File: src/rtl/pipeline_sequencer_if.sv
// ============================================================================
//  Module   : pipeline_sequencer_if
//  Purpose  : Bundles the command inputs (debug run/step, hazard detector
//             requests, HALT decode) and the pipeline control outputs of
//             pipeline_sequencer.
//  Modports : master - command side (debug unit / hazard unit / decode).
//                      Drives the commands and observes the controls.
//             slave  - the sequencer. Samples the commands and drives the
//                      controls.
//  Signals  : start, mode, step, load_stall, branch_flush, halt_instr (cmd)
//             pipe_en, pc_we, if_id_we, if_id_flush, id_ex_bubble,
//             running, done, cycle_count[CNT_BITS-1:0]                  (ctl)
//  Revision : 1.0 - initial release
// ============================================================================
`default_nettype none

interface pipeline_sequencer_if #(
  parameter int CNT_BITS = 32
);
  logic                start;
  logic                mode;
  logic                step;
  logic                load_stall;
  logic                branch_flush;
  logic                halt_instr;
  logic                pipe_en;
  logic                pc_we;
  logic                if_id_we;
  logic                if_id_flush;
  logic                id_ex_bubble;
  logic                running;
  logic                done;
  logic [CNT_BITS-1:0] cycle_count;

  modport master (
    output start, mode, step, load_stall, branch_flush, halt_instr,
    input  pipe_en, pc_we, if_id_we, if_id_flush, id_ex_bubble,
           running, done, cycle_count
  );

  modport slave (
    input  start, mode, step, load_stall, branch_flush, halt_instr,
    output pipe_en, pc_we, if_id_we, if_id_flush, id_ex_bubble,
           running, done, cycle_count
  );
endinterface

`default_nettype wire

File: src/rtl/pipeline_sequencer.sv
// ============================================================================
//  Module   : pipeline_sequencer
//  Purpose  : Run/stall/flush controller for a 5-stage pipeline. It merges
//             the hazard detector's stall and flush requests with the debug
//             unit's run/step commands. A HALT seen in ID drains the pipeline
//             for DRAIN_CYCLES advance cycles before the sequencer reports
//             completion.
//  Ports    : clk  - clock, rising edge
//             rst  - synchronous reset, active-high
//             sq   - pipeline_sequencer_if.slave (commands in, controls out)
//  Params   : CNT_BITS     - width of the advance-cycle counter
//             DRAIN_CYCLES - advance cycles after HALT leaves ID (>=1)
//  Revision : 1.0 - initial release
// ============================================================================
`default_nettype none

module pipeline_sequencer #(
  parameter int CNT_BITS     = 32,
  parameter int DRAIN_CYCLES = 4
) (
  input  wire logic             clk,
  input  wire logic             rst,
  pipeline_sequencer_if.slave   sq
);

  localparam int DW = $clog2(DRAIN_CYCLES) + 1;
  localparam logic [DW-1:0] DRAIN_LAST = DW'(DRAIN_CYCLES - 1);

  localparam logic [2:0] S_IDLE  = 3'd0;
  localparam logic [2:0] S_RUN   = 3'd1;
  localparam logic [2:0] S_STEP  = 3'd2;
  localparam logic [2:0] S_DRAIN = 3'd3;
  localparam logic [2:0] S_DONE  = 3'd4;

  logic [2:0]          state;
  logic                mode_q;
  logic [DW-1:0]       drain_cnt;
  logic [CNT_BITS-1:0] cycle_count;
  logic                adv;
  logic                halt_take;

  // An advance is a cycle in which the pipeline latches move. In step mode
  // that only happens on an i_step pulse, including while draining.
  always_comb begin
    adv = (state == S_RUN) ||
          ((state == S_STEP) && sq.step) ||
          ((state == S_DRAIN) && (mode_q ? sq.step : 1'b1));
  end

  // HALT only takes effect when neither hazard request overrides it.
  always_comb begin
    halt_take = adv && ((state == S_RUN) || (state == S_STEP)) &&
                !sq.branch_flush && !sq.load_stall && sq.halt_instr;
  end

  always_comb begin
    sq.pc_we        = 1'b0;
    sq.if_id_we     = 1'b0;
    sq.if_id_flush  = 1'b0;
    sq.id_ex_bubble = 1'b0;
    if (adv) begin
      if (state == S_DRAIN) begin
        // Keep fetch frozen and push NOPs behind the HALT.
        sq.if_id_we    = 1'b1;
        sq.if_id_flush = 1'b1;
      end else if (sq.branch_flush) begin
        // A taken branch squashes the load-use stall raised alongside it.
        sq.pc_we       = 1'b1;
        sq.if_id_we    = 1'b1;
        sq.if_id_flush = 1'b1;
      end else if (sq.load_stall) begin
        sq.id_ex_bubble = 1'b1;
      end else if (sq.halt_instr) begin
        sq.if_id_we    = 1'b1;
        sq.if_id_flush = 1'b1;
      end else begin
        sq.pc_we    = 1'b1;
        sq.if_id_we = 1'b1;
      end
    end
  end

  always_ff @(posedge clk) begin
    if (rst) begin
      state       <= S_IDLE;
      mode_q      <= 1'b0;
      drain_cnt   <= '0;
      cycle_count <= '0;
    end else begin
      if (adv && (cycle_count != {CNT_BITS{1'b1}})) begin
        cycle_count <= cycle_count + CNT_BITS'(1);
      end
      case (state)
        S_IDLE: begin
          if (sq.start) begin
            mode_q      <= sq.mode;
            cycle_count <= '0;
            state       <= sq.mode ? S_STEP : S_RUN;
          end
        end
        S_RUN, S_STEP: begin
          if (halt_take) begin
            drain_cnt <= '0;
            state     <= S_DRAIN;
          end
        end
        S_DRAIN: begin
          if (adv) begin
            drain_cnt <= drain_cnt + DW'(1);
            if (drain_cnt == DRAIN_LAST) begin
              state <= S_DONE;
            end
          end
        end
        S_DONE: begin
          state <= S_DONE;
        end
        default: begin
          state <= S_IDLE;
        end
      endcase
    end
  end

  assign sq.pipe_en     = adv;
  assign sq.running     = (state == S_RUN) || (state == S_STEP) || (state == S_DRAIN);
  assign sq.done        = (state == S_DONE);
  assign sq.cycle_count = cycle_count;

endmodule

`default_nettype wire

File: src/flat_wrapper.sv
// flat-port wrapper written by rule: the top's interface ports become plain ports
module pipeline_sequencer_flat 
#(
  parameter int CNT_BITS     = 32,
  parameter int DRAIN_CYCLES = 4
)
  (clk, rst, sq_start, sq_mode, sq_step, sq_load_stall, sq_branch_flush, sq_halt_instr, sq_pipe_en, sq_pc_we, sq_if_id_we, sq_if_id_flush, sq_id_ex_bubble, sq_running, sq_done, sq_cycle_count);
  pipeline_sequencer_if #(.CNT_BITS(CNT_BITS)) sq_i ();
  input  wire logic clk;
  input  wire logic rst;
  input wire logic [$bits(sq_i.start)-1:0] sq_start;
  input wire logic [$bits(sq_i.mode)-1:0] sq_mode;
  input wire logic [$bits(sq_i.step)-1:0] sq_step;
  input wire logic [$bits(sq_i.load_stall)-1:0] sq_load_stall;
  input wire logic [$bits(sq_i.branch_flush)-1:0] sq_branch_flush;
  input wire logic [$bits(sq_i.halt_instr)-1:0] sq_halt_instr;
  output wire logic [$bits(sq_i.pipe_en)-1:0] sq_pipe_en;
  output wire logic [$bits(sq_i.pc_we)-1:0] sq_pc_we;
  output wire logic [$bits(sq_i.if_id_we)-1:0] sq_if_id_we;
  output wire logic [$bits(sq_i.if_id_flush)-1:0] sq_if_id_flush;
  output wire logic [$bits(sq_i.id_ex_bubble)-1:0] sq_id_ex_bubble;
  output wire logic [$bits(sq_i.running)-1:0] sq_running;
  output wire logic [$bits(sq_i.done)-1:0] sq_done;
  output wire logic [$bits(sq_i.cycle_count)-1:0] sq_cycle_count;
  assign sq_i.start = sq_start;
  assign sq_i.mode = sq_mode;
  assign sq_i.step = sq_step;
  assign sq_i.load_stall = sq_load_stall;
  assign sq_i.branch_flush = sq_branch_flush;
  assign sq_i.halt_instr = sq_halt_instr;
  assign sq_pipe_en = sq_i.pipe_en;
  assign sq_pc_we = sq_i.pc_we;
  assign sq_if_id_we = sq_i.if_id_we;
  assign sq_if_id_flush = sq_i.if_id_flush;
  assign sq_id_ex_bubble = sq_i.id_ex_bubble;
  assign sq_running = sq_i.running;
  assign sq_done = sq_i.done;
  assign sq_cycle_count = sq_i.cycle_count;
  pipeline_sequencer #(.CNT_BITS(CNT_BITS), .DRAIN_CYCLES(DRAIN_CYCLES)) u_core (.clk(clk), .rst(rst), .sq(sq_i));
endmodule
File: config.mk
export PLATFORM = ihp-sg13g2
export DESIGN_NAME = pipeline_sequencer_flat
export DESIGN_NICKNAME = d
export VERILOG_FILES = /design/src/rtl/pipeline_sequencer_if.sv /design/src/rtl/pipeline_sequencer.sv /design/src/flat_wrapper.sv
export SDC_FILE = /design/constraint.sdc
export NUM_CORES = 1
export LEC_CHECK = 0
export BUFFER_PORTS_ARGS = -buffer_cell sg13g2_buf_1
export CAP_MARGIN = 15
export CELL_PAD_IN_SITES_DETAIL_PLACEMENT = 1
export CELL_PAD_IN_SITES_GLOBAL_PLACEMENT = 2
export CORE_ASPECT_RATIO = 0.7
export CORE_MARGIN = 20
export CORE_UTILIZATION = 33
export CTS_CLUSTER_DIAMETER = 30
export CTS_CLUSTER_SIZE = 4
export DETAILED_ROUTE_END_ITERATION = 10
export PLACE_DENSITY_LB_ADDON = 0.15
export SLEW_MARGIN = 20
export SYNTH_ARGS = -nofsm -noshare
export SYNTH_HDL_FRONTEND = slang
export SYNTH_SLANG_ARGS = --single-unit
File: constraint.sdc
create_clock -name clk -period 1.5 [get_ports clk]
set_clock_uncertainty 0.2 [all_clocks]
set_input_delay 0.15 -clock clk [delete_from_list [all_inputs] [get_ports clk]]
set_output_delay 0.15 -clock clk [all_outputs]
set_load 0.005 [all_outputs]
==> results.cfg, run 1 <==
[layout]
finalInstanceArea_sq_um = 5690
drive_gt1_share_pct = 10.8
area_growth_syn_to_layout_pct = 33.1
fin_util_pct = 46.2
layout.nets = 447
n_fill_cell = 931
antenna_cells = 0

[placed_design]
hpwl_um = 8230
post-place-ws_ps = -109
place.gp.congestion = 0.492
dpl_cell_area_sq_um = 5300
io_buffers = 46

[clock_network]
cts_tree = built
cts.sinks = 39
clk_path_buf_depth = 2
clkTransAtPathRegs_ps = 50
cts_root_buf = buf_4
clock_latency_ps = 230
cts_htree_levels = 3
numCtsBuffers = 9

[power_and_ir_drop]
irDropWorstVdd_uv = 5270
leakagePower_nw = 390
cellPowerDensity_nw_per_um2 = 401

[hold_path]
hp-class = in -> reg

[route]
drt_iter0_markers = 101
finalWirelength_um = 10200
viasPerCell = 5.36
vias = 2381
drc = 0
wl_per_cell_um = 23.1
dr.pass1.iters = 4
ant_nets = 0

[setup_path]
critPathKind = reg -> reg
setup.worst_path.end_class = register
cp_num_buf_inv = 2
required_ps = 1410
crit_slowest_cell = or4_1
path_max_fanout = 5
crit_path_cell_trace = nand4_1 -> or4_1 -> buf_4 -> buf_8 -> or4_2 -> or3_1 -> a21oi_2
r2r_slack_ps = -100
slowest_delay_ps = 270
cp-start-kind = register
critical_path.top_delay_family = simple AND/OR/NAND/NOR gates
critPathArrivalTime_ps = 1520

[outcome]
status = finished with violations
violations = negative setup slack

[run]
cap_violations = 0

[timing]
clock.fmax_ghz = 0.623
drv_fanout = 0
relSlewSlack_pct = 91.1
setup_slack_ps = -104
rsz0062_at_grt = true
finalHoldViolCount = 0
worst_pin_slew_ps = 223
final-setup-viol-count = 12
timing.final.crit_share_pct = 107
period_needed_ps = 1600
slew_violations = 0
whs_ps = 28.6

[floorplan]
nWellTaps = 0
core_region_area_sq_um = 12300
start_util_pct = 34.7
die_h_um = 135
ioPinCount = 47
dieArea_sq_um = 23800
die_w_um = 176
std_cell_rows = 24

[grt]
grt_overflow = 0
grt_use_total_pct = 6.04
first_global_vias = 2589
grt_pass1_wl_um = 16200
grt_max_degree = 9
antenna_found_initial = 0

[synth]
syn_avg_cell_area_sq_um = 15.2
ys_top_cells_by_area = dfrbpq_1, a21oi_1, nor2_1
synth_top_cell_area_share_pct = 44.7
synth.largest_area_cell = dfrbpq_1
synth_area_sq_um = 4270
yosys_warnings = 1
yosysSeqAreaShare_pct = 44.7
ys_seq_elements = 39
netlist_instances = 282
synth.distinct_cells = 33
ys.flop_type = dfrbpq_1
through the flow:
stage / power [mW] / TNS, ps / std cells
after global placement: 1.76 / -142 / 416
after detailed placement: 1.76 / -307 / 416
after global routing: 2.39 / -2070 / 444
final: 2.28 / -397 / 444
after CTS: 2.29 / -494 / 439
after floorplan: 1.63 / 0 / 320
routing by layer:
| layer | vias up | share of wire, % | track usage (%) | routed length [um] |
|---|---|---|---|---|
| Metal1 | 1319 | - | - | - |
| Metal2 | 1056 | 50 | 13.9 | 5130 |
| Metal3 | 6 | 50 | 10.6 | 5090 |
| Metal4 | 0 | 0.15 | 0 | 15 |
| Metal5 | - | 0 | 0 | 0 |
synth_stat cells (5+ instances only):
library cell / instances
inv_1: 13
nor2_1: 25
a21oi_1: 32
mux2_1: 6
nand4_1: 10
and2_1: 15
or3_1: 7
nor3_1: 16
nor4_1: 5
buf_1: 7
nand2_1: 19
dfrbpq_1: 39
o21ai_1: 15
a21o_1: 9
nor2b_1: 5
nand2b_1: 8
nand3_1: 18
cells by family after synthesis:
family,share of synthesized area (%)
AOI/OAI and AO/OA,14.3
xor gates and xnor gates,1.02
buffers and inverters,5.01
DFF,44.7
muxes,2.55
other,0.170
and+or+nand+nor,32.3
placed cells by master, fill, tap and decap left out, types with 2 or more instances in the layout:
cell,n
buf_1,104
tiehi,39
dfrbpq_1,36
a21oi_1,30
nor2_1,23
nand2_1,18
nand3_1,18
nor3_1,15
o21ai_1,15
buf_4,15
inv_1,14
and2_1,14
nand4_1,10
buf_2,10
a21o_1,9
nand2b_1,8
or3_1,7
mux2_1,6
buf_8,6
nor2b_1,5
and3_1,4
nor4_1,4
nor4_2,4
a221oi_1,4
nand3b_1,3
xnor2_1,3
dfrbpq_2,3
nor2_2,2
and4_1,2
a21oi_2,2
or2_1,2
area by class of cell:
cell class / instances / area (sq um) / area share [%]
sequential: 39 / 1920 / 33.7
tie: 39 / 283 / 4.98
clock buffer: 15 / 174 / 3.06
inverter: 14 / 78.0 / 1.37
clock inverter: 1 / 5.44 / 0.0957
timing repair buffer: 121 / 1050 / 18.4
multi-input combinational: 215 / 2180 / 38.4
worst paths after layout:
path	from	to	cells past startpoint
max	u_core.sq.cycle_count[0]	u_core.sq.cycle_count[22]	7
min	sq_start	u_core.mode_q	4
max reg2reg	u_core.sq.cycle_count[0]	u_core.sq.cycle_count[22]	7
min reg2reg	u_core.drain_cnt[1]	u_core.drain_cnt[1]	2
power breakdown:
| group | switching [mW] | internal (mW) | total [mW] |
|---|---|---|---|
| Sequential | 0.0108 | 1.43 | 1.45 |
| Combinational | 0.180 | 0.132 | 0.311 |
| Clock | 0.258 | 0.267 | 0.525 |
tightest hold or removal path, stage by stage:
cell     delay [ps]
buf_1            60
nor2b_1         110
nand3_1          60
a21oi_1          50
sequential cells by signal, summed over array words and instances, names as in the netlist:
| name | count |
|---|---|
| u_core.mode_q | 1 |
| u_core.drain_cnt | 3 |
| u_core.state | 3 |
| u_core.sq.cycle_count | 32 |
what timing repair did:
action / in CTS / in global routing
endpoints found under the hold margin: 2 / 0
gates resized for setup: 7 / 15
cloned: 0 / 0
setup endpoints to repair: 17 / 29
setup buffers: 6 / 6
pin swaps: 5 / 10
hold buffers: 1 / 0
Power figures use the tool's default switching activity.
==> run 2: changes to the inputs <==
--- a/config.mk
+++ b/config.mk
@@ -15,7 +15,8 @@
 export CTS_CLUSTER_DIAMETER = 30
 export CTS_CLUSTER_SIZE = 4
 export DETAILED_ROUTE_END_ITERATION = 10
-export PLACE_DENSITY_LB_ADDON = 0.15
+export MAX_ROUTING_LAYER = Metal4
+export PLACE_DENSITY_LB_ADDON = 0.1
 export SLEW_MARGIN = 20
 export SYNTH_ARGS = -nofsm -noshare
 export SYNTH_HDL_FRONTEND = slang
==> run 2 against run 1 <==
Net effect: the flow still finishes with violations (negative setup slack); utilization fell by 0.29 points; maximum frequency is 3.5% higher; sequential power barely moved; critical path type unchanged; highest routed layer unchanged; via count grew 0.59%; global-route usage rose by 2.3 points; first-iteration DRC count decreased by 21%; total power decreased by 1.2%.
==> results.cfg, run 2 (same netlist as run 1, synthesis figures left out) <==
[placed_design]
place.gp.congestion = 0.609
hpwl_um = 8190
io_buffers = 46

[floorplan]
die_h_um = 135
die_w_um = 176
core_region_area_sq_um = 12300
ioPinCount = 47
nWellTaps = 0
start_util_pct = 34.7
std_cell_rows = 24
dieArea_sq_um = 23800

[hold_path]
min_from = rst
min_to = u_core.drain_cnt[0]
holdPathStages = 3
hp-class = in -> reg

[route]
wl_metal4_um = 66
wl_metal2_um = 5010
metal3_wirelength_um = 4960
drt_iter0_markers = 80
drc = 0
wl_per_cell_um = 22.5
dr.pass1.iters = 4
vias = 2395
ant_nets = 0
finalWirelength_um = 10000
viasPerCell = 5.36

[setup_path]
required_ps = 1390
cp-start-kind = register
critPathKind = reg -> reg
path_max_fanout = 8
r2r_slack_ps = -50
crit_start = u_core.sq.cycle_count[0]
setup.worst_path.end_class = register
r2r_end = u_core.sq.cycle_count[4]
critPathArrivalTime_ps = 1440
r2r_start = u_core.sq.cycle_count[0]
worstRegToRegCells = 7

[power_and_ir_drop]
clkPwrFrac_pct = 23.0
irDropWorstVdd_uv = 5420
p_int_mw = 1.81
leakagePower_nw = 392
p_sw_share_pct = 19.6
power_frac_seq_pct = 64.4
cellPowerDensity_nw_per_um2 = 399
p_comb_share_pct = 12.7
switching_power_mw = 0.443

[timing]
period_needed_ps = 1550
finalHoldViolCount = 0
final-setup-viol-count = 13
worst_pin_slew_ps = 253
relSlewSlack_pct = 89.9
setup_slack_ps = -50.7
timing.final.crit_share_pct = 103
clock.fmax_ghz = 0.645
slew_violations = 0
rsz0062_at_grt = true
whs_ps = 74.5
drv_fanout = 0

[layout]
reg.largest.list = u_core.sq.cycle_count: 32 flops, u_core.drain_cnt: 3 flops, u_core.state: 3 flops
fin_util_pct = 45.9
mostFrequentLayoutCell = buf_1
antenna_cells = 0
largest_register_ffs = 32
drive_gt1_share_pct = 11.4
final_cell_mix = buf_1, tiehi, dfrbpq_1
top_register = u_core.sq.cycle_count
layout.nets = 450
area_growth_syn_to_layout_pct = 32.2

[grt]
grt_max_degree = 9
first_global_vias = 2665
antenna_found_initial = 0
grt_overflow = 0
grt_use_total_pct = 8.30
grt_pass1_wl_um = 16200

[clock_network]
cts_tree = built
clk_path_buf_depth = 2
cts_root_buf = buf_4
cts_htree_levels = 3
clkTransAtPathRegs_ps = 40
numCtsBuffers = 9
clock_latency_ps = 240
cts.sinks = 39

[outcome]
status = finished with violations
violations = negative setup slack

[run]
cap_violations = 0
run 2: area by class of cell:
| cell class | count | area [sq um] |
|---|---|---|
| Tie cell | 39 | 283 |
| Multi-Input combinational cell | 215 | 2220 |
| Clock inverter | 1 | 5.44 |
| Sequential cell | 39 | 1920 |
| Timing Repair Buffer | 124 | 976 |
| Clock buffer | 15 | 174 |
| Inverter | 14 | 78.0 |
| Fill cell | 919 | 6670 |
run 2: per-stage QoR:
step	power, mW	cells	setup TNS (ps)	cell area, sq um	setup slack (ps)
after floorplan	1.63	320	0	4550	3.81
after global placement	1.73	415	-455	5250	-80.0
after detailed placement	1.74	415	-407	5250	-87.3
after CTS	2.27	436	-350	5510	-68.4
after global routing	2.36	447	-2390	5650	-153
final	2.26	447	-165	5650	-50.7
run 2: what timing repair did:
item                                    4_1_cts  5_1_grt
cloned                                        0        0
endpoints found under the setup margin       17       35
setup buffers                                 4       11
hold buffers                                  1        0
endpoints found under the hold margin         2        0
pin swaps                                    11       14
resized for setup                             8       15
run 2: layer usage:
| layer | vias up | share of wire [%] | GRT usage, % |
|---|---|---|---|
| Metal5 | - | 0 | - |
| Metal4 | 0 | 0.66 | 0 |
| Metal3 | 13 | 49 | 10.6 |
| Metal2 | 1063 | 50 | 13.5 |
| Metal1 | 1319 | - | - |
run 2: worst max path at each step:
stage | to | slack [ps] | cells past startpoint
2_1_floorplan | u_core.sq.cycle_count[13] | 4 | 7
3_3_place_gp | u_core.sq.cycle_count[15] | -80 | 7
3_5_place_dp | u_core.sq.cycle_count[22] | -90 | 6
4_1_cts | u_core.sq.cycle_count[22] | -70 | 6
5_1_grt | u_core.sq.cycle_count[4] | -150 | 7
6_report | u_core.sq.cycle_count[4] | -50 | 7
run 2: worst max-delay path, stage by stage (launching register included):
cell and delay (ps):
dfrbpq_2 190, nand4_1 150, or4_1 280, buf_1 100
nor4_2 170, buf_8 140, nor2_2 30, a221oi_1 140
run 2: power groups by stage:
stage                     logic [mW]  registers, mW  clock network, mW
after floorplan                0.171           1.46                  0
after global placement         0.268           1.47                  0
after detailed placement       0.275           1.47                  0
after CTS                      0.278           1.45              0.541
after global routing           0.329           1.45              0.578
final                          0.286           1.45              0.518
==> run 3: changes to the inputs <==
==> constraint.sdc (replaced) <==
create_clock -name clk -period 1.3 [get_ports clk]
set_clock_uncertainty 0.2 [all_clocks]
set_input_delay 0.13 -clock clk [delete_from_list [all_inputs] [get_ports clk]]
set_output_delay 0.13 -clock clk [all_outputs]
set_load 0.005 [all_outputs]
==> run 3 against run 2 <==
Net effect: the flow still finishes with violations (negative setup slack); non-clock buffer count rose by 37; design area rose by 14%; maximum frequency rose by 2.9%; utilization up 6.3 points; global-route usage grew 0.95 points; via count rose by 8.3%; final cell count rose by 8.3%; clock-buffer cell count is the same; setup slack lost 160 ps; largest cell class unchanged; sequential power grew 15%; combinational power is 100% higher.
==> results.cfg, run 3 (same netlist as run 1, synthesis figures left out) <==
[setup_path]
slowest_delay_ps = 230
r2r_start = u_core.sq.cycle_count[0]
worstRegToRegCells = 8
path_max_fanout = 5
r2r_slack_ps = -210
setup.worst_path.end_class = register
critPathArrivalTime_ps = 1410
cp-start-kind = register
required_ps = 1200
r2r_end = u_core.sq.cycle_count[30]
cp_common_cell = buf_2
critPathKind = reg -> reg
crit_path_cell_trace = nand4_1 -> or4_1 -> buf_8 -> buf_2 -> nor4_2 -> buf_2 -> nand2b_1 -> a221oi_1
crit_slowest_cell = or4_1

[timing]
clock.fmax_ghz = 0.663
worst_pin_slew_ps = 204
finalHoldViolCount = 0
setup_slack_ps = -207
timing.final.crit_share_pct = 116
drv_fanout = 0
relSlewSlack_pct = 91.8
slew_violations = 0
rsz0062_at_grt = true
final-setup-viol-count = 37
period_needed_ps = 1510
fin_setup_tns_ps = -4660

[clock_network]
cts_root_buf = buf_4
cts.sinks = 39
cts_tree = built
clk_path_buf_depth = 2
cts_htree_levels = 3
clkTransAtPathRegs_ps = 50
numCtsBuffers = 9
clock_latency_ps = 240

[power_and_ir_drop]
irDropWorstVdd_uv = 5910
cellPowerDensity_nw_per_um2 = 447
leakagePower_nw = 354

[layout]
area_growth_syn_to_layout_pct = 50.3
n_fill_cell = 895
finalNonFillerCells = 484
final_cell_mix = buf_1, tiehi, dfrbpq_1
layout.nets = 487
largest_register_ffs = 32
drive_gt1_share_pct = 23.3
top_register = u_core.sq.cycle_count
antenna_cells = 0
mostFrequentLayoutCell = buf_1
reg.largest.list = u_core.sq.cycle_count: 32 flops, u_core.drain_cnt: 3 flops, u_core.state: 3 flops

[grt]
grt_use_total_pct = 9.25
grt_pass1_wl_um = 17900
first_global_vias = 2831
antenna_found_initial = 0
grt_max_degree = 9
grt_overflow = 0

[placed_design]
post-place-ws_ps = -224
place.gp.congestion = 0.609
hpwl_um = 8990
io_buffers = 46
placed_cells_incl_taps = 446

[floorplan]
dieArea_sq_um = 23800
ioPinCount = 47
std_cell_rows = 24
core_region_area_sq_um = 12300
nWellTaps = 0
die_w_um = 176
start_util_pct = 34.7
die_h_um = 135

[route]
wl_metal4_um = 134
drc = 0
wl_per_cell_um = 24.3
vias = 2593
wl_metal2_um = 6130
ant_nets = 0
finalWirelength_um = 11800
drt_iter0_markers = 125
viasPerCell = 5.36
metal3_wirelength_um = 5510
dr.pass1.iters = 4

[outcome]
status = finished with violations
violations = negative setup slack

[hold_path]
min_from = rst
holdPathStages = 3
min_to = u_core.drain_cnt[1]
hp-class = in -> reg

[run]
cap_violations = 0
==> run 3: changes by cell type in the layout (fill, tap and decap cells not counted), moves of 4 or more <==
cell and change:
a21oi_1 -10, dfrbpq_2 +13, dfrbpq_1 -13, nor3_1 -5, nand2_2 +4, nand2_1 -4
buf_1 +14, nor3_2 +5, buf_8 +17, a21oi_2 +10
==> run 3: area by class of cell <==
cell class,instances,area (sq um),share of cell area (%)
inverter,14,90.7,1.41
tie,39,283,4.40
clock buffer,15,174,2.71
multi-input combinational,215,2350,36.6
sequential,39,1940,30.2
timing repair buffer,161,1580,24.6
clock inverter,1,5.44,0.0847
==> run 3: timing repair <==
action,4_1_cts,5_1_grt
pin swaps,26,32
gates resized for setup,41,43
setup buffers,16,13
endpoints found under the setup margin,43,43
endpoints found under the hold margin,2,0
hold buffers,1,0
cloned,0,0
==> run 3: how the worst max path moves through the flow <==
stage	startpoint	end	slack, ps	cells past startpoint
after CTS	u_core.sq.cycle_count[8]	u_core.sq.cycle_count[4]	-240	7
after global placement	u_core.sq.cycle_count[27]	u_core.sq.cycle_count[3]	-160	7
after global routing	u_core.sq.cycle_count[6]	u_core.sq.cycle_count[4]	-280	7
after floorplan	u_core.sq.cycle_count[0]	u_core.sq.cycle_count[13]	-140	7
after detailed placement	u_core.sq.cycle_count[27]	u_core.sq.cycle_count[4]	-220	7
final	u_core.sq.cycle_count[0]	u_core.sq.cycle_count[30]	-210	8
==> run 3: metrics by stage <==
step	cell area (sq um)	hold slack (ps)	power (mW)	util [%]
finish	6430	55.5	2.87	52.1
global route	6430	79.8	2.99	52.1
CTS	6120	43.8	2.78	49.7
detailed placement	5610	123	2.06	45.5
global placement	5610	117	2.05	45.5
floorplan	4600	16.4	1.89	-
==> run 3: per-layer routing <==
layer | share of wire [%] | GRT usage, % | up-vias
Metal5 | 0 | - | -
Metal4 | 1.1 | 0 | 0
Metal1 | - | - | 1399
Metal3 | 47 | 11.5 | 18
Metal2 | 52 | 15.5 | 1176
==> run 3: worst max-delay path, delay by kind of cell (launching register included) <==
kind | cells | cell delay [ps]
buffers and inverters | 3 | 310
AND/OR/NAND/NOR | 4 | 550
AO/OA/AOI/OAI | 1 | 120
flip-flops | 1 | 190
==> run 3: power breakdown <==
group	total, mW	internal [mW]	switching (mW)
clock network	0.624	0.308	0.316
registers	1.67	1.66	0.0154
logic	0.574	0.295	0.279
